[src/rtl/mem_port_arbiter.sv]
// Arbitrates fetch and load/store ports onto one single-port fixed-latency memory.
// Optional ARB_STARVE_GUARD_EN lets a waiting fetch win after STARVE_MAX data grants.
module mem_port_arbiter #(
    parameter int ADDR_W     = 32,
    parameter int DATA_W     = 32,
    parameter int MEM_LAT    = 1,
    parameter int STARVE_MAX = 4
) (
    input  logic              clk,
    input  logic              rst,
    input  logic              if_req,
    input  logic [ADDR_W-1:0] if_addr,
    output logic              if_gnt,
    output logic              if_rvalid,
    output logic [DATA_W-1:0] if_rdata,
    input  logic              d_req,
    input  logic              d_we,
    input  logic [2:0]        d_access,
    input  logic [ADDR_W-1:0] d_addr,
    input  logic [DATA_W-1:0] d_wdata,
    output logic              d_gnt,
    output logic              d_rvalid,
    output logic [DATA_W-1:0] d_rdata,
    output logic              mem_req,
    output logic              mem_we,
    output logic [2:0]        mem_access,
    output logic [ADDR_W-1:0] mem_addr,
    output logic [DATA_W-1:0] mem_wdata,
    input  logic [DATA_W-1:0] mem_rdata,
    output logic              busy
);
    localparam int LAT_W = $clog2(MEM_LAT + 1);

    generate
        if (MEM_LAT < 1) begin : g_lat_chk
            $error("mem_port_arbiter: MEM_LAT must be >= 1");
        end
        if (STARVE_MAX < 1) begin : g_starve_chk
            $error("mem_port_arbiter: STARVE_MAX must be >= 1");
        end
    endgenerate

    typedef enum logic [1:0] {IDLE, BUSY, RESP} state_t;

    state_t           state, state_nx;
    logic [LAT_W-1:0] lat_cnt;
    logic             own_d;
    logic             we_q;
    logic             fetch_wins;
    logic             last_cyc;

    assign last_cyc = (lat_cnt == LAT_W'(MEM_LAT - 1));

`ifdef ARB_STARVE_GUARD_EN
    localparam int SC_W = $clog2(STARVE_MAX + 1);
    logic [SC_W-1:0] starve_cnt;

    always_ff @(posedge clk or negedge rst) begin
        if (!rst)
            starve_cnt <= '0;
        else if (if_gnt || (state == IDLE && !if_req))
            starve_cnt <= '0;
        else if (d_gnt && if_req && starve_cnt != SC_W'(STARVE_MAX))
            starve_cnt <= starve_cnt + 1'b1;
    end

    assign fetch_wins = if_req && (!d_req || starve_cnt == SC_W'(STARVE_MAX));
`else
    assign fetch_wins = if_req && !d_req;
`endif

    // Grants are held off while reset is asserted so every output reads 0.
    always_comb begin
        state_nx = state;
        if_gnt   = 1'b0;
        d_gnt    = 1'b0;
        case (state)
            IDLE: if (rst && (if_req || d_req)) begin
                state_nx = BUSY;
                if_gnt   = fetch_wins;
                d_gnt    = !fetch_wins;
            end
            BUSY:    if (last_cyc) state_nx = RESP;
            RESP:    state_nx = IDLE;
            default: state_nx = IDLE;
        endcase
    end

    always_ff @(posedge clk or negedge rst) begin
        if (!rst) begin
            state      <= IDLE;
            lat_cnt    <= '0;
            own_d      <= 1'b0;
            we_q       <= 1'b0;
            mem_access <= '0;
            mem_addr   <= '0;
            mem_wdata  <= '0;
            if_rdata   <= '0;
            d_rdata    <= '0;
        end else begin
            state <= state_nx;
            if (state == BUSY)
                lat_cnt <= last_cyc ? '0 : lat_cnt + 1'b1;
            if (if_gnt) begin
                own_d      <= 1'b0;
                we_q       <= 1'b0;
                mem_access <= 3'b010;
                mem_addr   <= if_addr;
                mem_wdata  <= '0;
            end else if (d_gnt) begin
                own_d      <= 1'b1;
                we_q       <= d_we;
                mem_access <= d_access;
                mem_addr   <= d_addr;
                mem_wdata  <= d_wdata;
            end
            // Read data is only valid on the final BUSY cycle; stores return 0.
            if (state == BUSY && last_cyc) begin
                if (!own_d)
                    if_rdata <= mem_rdata;
                else
                    d_rdata <= we_q ? '0 : mem_rdata;
            end
        end
    end

    assign mem_req   = (state == BUSY);
    assign mem_we    = mem_req && we_q;
    assign busy      = (state != IDLE);
    assign if_rvalid = (state == RESP) && !own_d;
    assign d_rvalid  = (state == RESP) && own_d;

endmodule

[config.mk]
export PLATFORM = ihp-sg13g2
export DESIGN_NAME = mem_port_arbiter
export DESIGN_NICKNAME = d
export VERILOG_FILES = /design/src/rtl/mem_port_arbiter.sv
export SDC_FILE = /design/constraint.sdc
export NUM_CORES = 1
export LEC_CHECK = 0
export BUFFER_PORTS_ARGS = -buffer_cell sg13g2_buf_4
export CAP_MARGIN = 10
export CELL_PAD_IN_SITES_DETAIL_PLACEMENT = 1
export CELL_PAD_IN_SITES_GLOBAL_PLACEMENT = 1
export CORE_UTILIZATION = 35
export CTS_CLUSTER_SIZE = 6
export DETAILED_ROUTE_END_ITERATION = 10
export PLACE_DENSITY_LB_ADDON = 0.1
export SYNTH_ARGS = -nofsm -noshare
export SYNTH_HDL_FRONTEND = slang
export SYNTH_SLANG_ARGS = --single-unit
[constraint.sdc]
create_clock -name clk -period 1 [get_ports clk]
set_clock_uncertainty 0.1 [all_clocks]
set_input_delay 0.2 -clock clk [delete_from_list [all_inputs] [get_ports clk]]
set_output_delay 0.2 -clock clk [all_outputs]
set_load 0.02 [all_outputs]
==> results <==
- The run finished, with violations left.
- The checks that failed: fanout limit, setup timing.
- In the routed design, unresolved DRC markers number 0.
- Summed over its instances, the top area cell type makes up 62.51% of the synthesized netlist area.
- The routed length on Metal2 is 20620 um.
- The max-slew violation count is 0.
- The sum of routed wire length over all layers is 34730 um.
- After the last flow step, the layout net total stands at 1101.
- The portion of the post-synthesis area used by sequential elements is 62.51%.
- The clock period minus worst slack is 1.295 ns.
- Across all setup checks in the final design, the least slack found is -0.2953 ns.
- The min-delay analysis places its worst path in the category input pin to flip-flop.
- The max-cap violation count is 0.
- IR analysis of the VDD net gives a maximum drop of 20630 uV.
- Setup violations remaining at the end of the flow were counted as 135.
- The combinational family with the most area after synthesis is multiplexers.
- The fraction of synthesized area in multiplexers is 16.46%.
- Synthesis produced 490 cells.
- The TritonCTS buffer count is 49.
- Detailed routing inserted a total of 5382 vias.
- In the global route stage, overall resource usage came out at 9.522%.
- The number of port buffers is 273.
- The cell repeated most along the worst path is sg13g2_buf_2.
- The area of the die is 43620 um^2.
- The net count after synthesis is 626.
- The insertion delay to the later sink of the worst-skew pair is 0.36 ns.
- The leading register cell type out of synthesis is sg13g2_dfrbpq_1.
- The violation count after the first detailed-routing iteration is 242.
- The most instantiated library cell after synthesis is sg13g2_dfrbpq_1.
- The cell type with the largest total area after synthesis is sg13g2_dfrbpq_1.
- Relative to the synthesized area, the layout overhead comes to 89.26%.
- The critical path endpoint is mem_we.
- The total power density per cell area is 1292 nW/um^2.
- Summing the areas of all xor and xnor instances in the mapped netlist gives 0% of the synthesized area.
- The measured slew at the worst slew-check pin is 0.2531 ns.
- The cell type of the slowest stage on the worst timing path is sg13g2_dfrbpq_2.
- Setup repair after global routing could not meet its margin everywhere.
- The register clock-pin slew on the reported worst setup and hold paths is 0.03 ns.
- The number of antenna violations at the first check in global routing came to 0.
- The number of library cell types mapped by synthesis is 20.
- The analysis attributes to cell leakage a power of 0.7730 uW.
- Dividing the detail-routed via count by the number of cells gives 5.548.
- At the end of routability-driven placement, the weighted congestion stood at 0.5944.
- The post-placement worst setup slack is -0.2811 ns.
- The detailed placement HPWL is 24290 um.
- The H-tree was split into 5 levels.
- Measured in cells, the most critical reg-to-reg path has a length of 7.
- The share of the clock period used by the worst path is 129.5%.
- The maximum operating frequency is 0.7720 GHz.
- The routed wirelength normalized by instance count is 35.81 um.
- The critical path goes through buf_2, nor2b_2, buf_2, and2_1, buf_8.
- Once the floorplan was initialized, standard cells occupied 35.89% of the core.
- The horizontal die dimension is 208.9 um.
- The final-report hold violation count is 0.
- On the final layout, the worst hold slack is 0.02576 ns.
- The synthesis warning total is 1.
- The longest individual stage delay on the worst path is 0.19 ns.
- Sorting the synthesized cells by how often they occur yields sg13g2_dfrbpq_1, sg13g2_mux2_1, sg13g2_o21ai_1, sg13g2_nand2_1, sg13g2_inv_1.
- The CTS sink count is 135.
- The number of well-tap cells placed is 0.
- Summing all placed instances gives a cell area of 15510 um^2.
- Pin placement for this block handled 274 I/O pins.
- The clock tree root driver cell is sg13g2_buf_8.
- In this run the worst path has a maximum fanout of 3.
- The ratio of cells with drive above 1 in the final layout is 53.71%.
- The endpoint identified for the worst register-to-register timing path is mem_addr[29].
- The netlist area before placement is 10580 um^2.
- For this run, global-route usage on Metal3 was measured as 14.27%.
- The aggregate global routing overflow is 0.
- Wire segments on Metal3 add up to 13770 um in the final route.
- The antenna diode count is 0.
- The data arrival time of the critical path is 1.00 ns.
- Once detail routing completed, the nets flagged for antenna violations numbered 0.
- The via count of the first global-routing pass is 5915.
- The startpoint of the most critical register-to-register path is state[1].
- The number of max-fanout violations in the final report is 1.
- The total power is 25870 uW.
- In this run the worst setup path begins at state[1].
- The number of flip-flops and latches in the synthesized netlist is 135.
- Before antenna repair, the detailed router went through 4 iterations.
- The worst path required time is 0.70 ns.
- The critical path startpoint category is a flip-flop.
- The fraction of the mapped netlist area in compound gates is 5.968%.
- Global routing used 24.92% of the available Metal2 tracks.
- The clock tree from TritonCTS is done.
- In this run the standard cell core region covers 29470 um^2.
- In the detailed route, the total length drawn on Metal4 is 338 um.
- The first global-routing pass estimated 46450 um of wire.
- The fraction of the mapped netlist area in simple logic gates is 8.729%.
- The average instance in the mapped netlist occupies 21.59 um^2.
- The classification of the worst setup path is flip-flop to output pin.
- The worst setup path is captured at an output pin.
- The worst pin sits at a relative slew slack of 89.91%.
- After floorplanning, the core was divided into 45 placement rows.
- The maximum count of clock buffers along a single path is 3.
- The setup slack of the most critical reg-to-reg path is -0.18 ns.
- The pin count of the biggest net entering global routing is 17.
- The busiest metal layer after global routing is Metal2.
- The routing usage on Metal4 is 0.1107%.
- Sorting the synthesized cells by area gives the leading types as sg13g2_dfrbpq_1, sg13g2_mux2_1, sg13g2_o21ai_1.
- The die is 208.9 um tall.
- Once layout is done, the placed cells without fillers occupy 20020 um^2.
[flip-flops by register name, summed over array words and instances (netlist names)]
signal	cells
mem_access	3
mem_wdata	32
state	2
if_rdata	32
own_d	1
we_q	1
d_rdata	32
mem_addr	32
[cell families (layout without fill, tap and decap cells)]
kind of cell | after synthesis | in the layout
multiplexers | 96 | 96
flip-flops | 135 | 135
buffers and inverters | 76 | 556
AND/OR/NAND/NOR | 114 | 114
AO/OA/AOI/OAI | 69 | 69
[worst min path at each step]
| stage | startpoint | to | slack [ns] | depth (start not counted) |
|---|---|---|---|---|
| CTS | d_addr[3] | mem_addr[3] | 0.0007 | 3 |
| detailed placement | d_rdata[15] | d_rdata[15] | 0.18 | 2 |
| global placement | d_rdata[27] | d_rdata[27] | 0.18 | 2 |
| floorplan | state[1] | state[1] | 0.18 | 1 |
| global route | d_addr[19] | mem_addr[19] | 0.003 | 3 |
| finish | d_addr[22] | mem_addr[22] | 0.03 | 3 |
[cell usage in the layout, fill, tap and decap left out, types with 2 or more instances in the layout]
cell / netlist / routed
sg13g2_buf_8: 10 / 197
sg13g2_buf_4: 1 / 157
sg13g2_dfrbpq_2: 0 / 108
sg13g2_mux2_1: 96 / 96
sg13g2_dlygate4sd3_1: 0 / 68
sg13g2_o21ai_1: 67 / 67
sg13g2_nand2_1: 64 / 64
sg13g2_inv_1: 41 / 46
sg13g2_nand3_1: 37 / 37
sg13g2_buf_1: 11 / 36
sg13g2_dfrbpq_1: 135 / 27
sg13g2_buf_2: 12 / 25
sg13g2_buf_16: 0 / 24
sg13g2_nor3_2: 0 / 3
sg13g2_inv_2: 1 / 2
sg13g2_and2_1: 4 / 2
sg13g2_and2_2: 0 / 2
[power by group]
part	internal (uW)	switching, uW	total [uW]
registers	10100	1130	11300
logic	5010	2860	7870
clock network	4750	1970	6730
total	19900	5960	25900
[metrics by stage]
step | util, % | std cells | TNS, ns
after floorplan | - | 490 | -2.083
after global placement | 52.60 | 829 | -8.935
after detailed placement | 52.63 | 830 | -20.60
after CTS | 63.13 | 964 | -11.29
after global routing | 67.93 | 970 | -23.79
final | 67.93 | 970 | -14.42
[layout make-up]
class | instances | area, um^2
repair buffers | 458 | 8109
clock inverters | 7 | 38.10
clock buffers | 49 | 1504
fillers | 1580 | 9451
inverters | 42 | 237.7
flip-flops and latches | 135 | 6809
multi-input cells | 279 | 3326
[routing by layer]
| layer | up-vias | part of all wire [%] |
|---|---|---|
| Metal5 | - | 0 |
| Metal3 | 36 | 40 |
| Metal1 | 2716 | - |
| Metal2 | 2630 | 59 |
| Metal4 | 0 | 0.97 |
[worst max-delay path, delay by kind of cell (launching register included)]
family	cells	cell delay [ns]
flip-flops	1	0.19
buffers and inverters	3	0.27
AND/OR/NAND/NOR	2	0.18
[what timing repair did]
item / CTS / global route
endpoints found under the hold margin: 100 / 0
setup buffers: 10 / 8
resized for setup: 50 / 233
setup endpoints to repair: 141 / 257
pin swaps: 3 / 6
hold buffers: 68 / 0
Power figures use the tool's default switching activity.
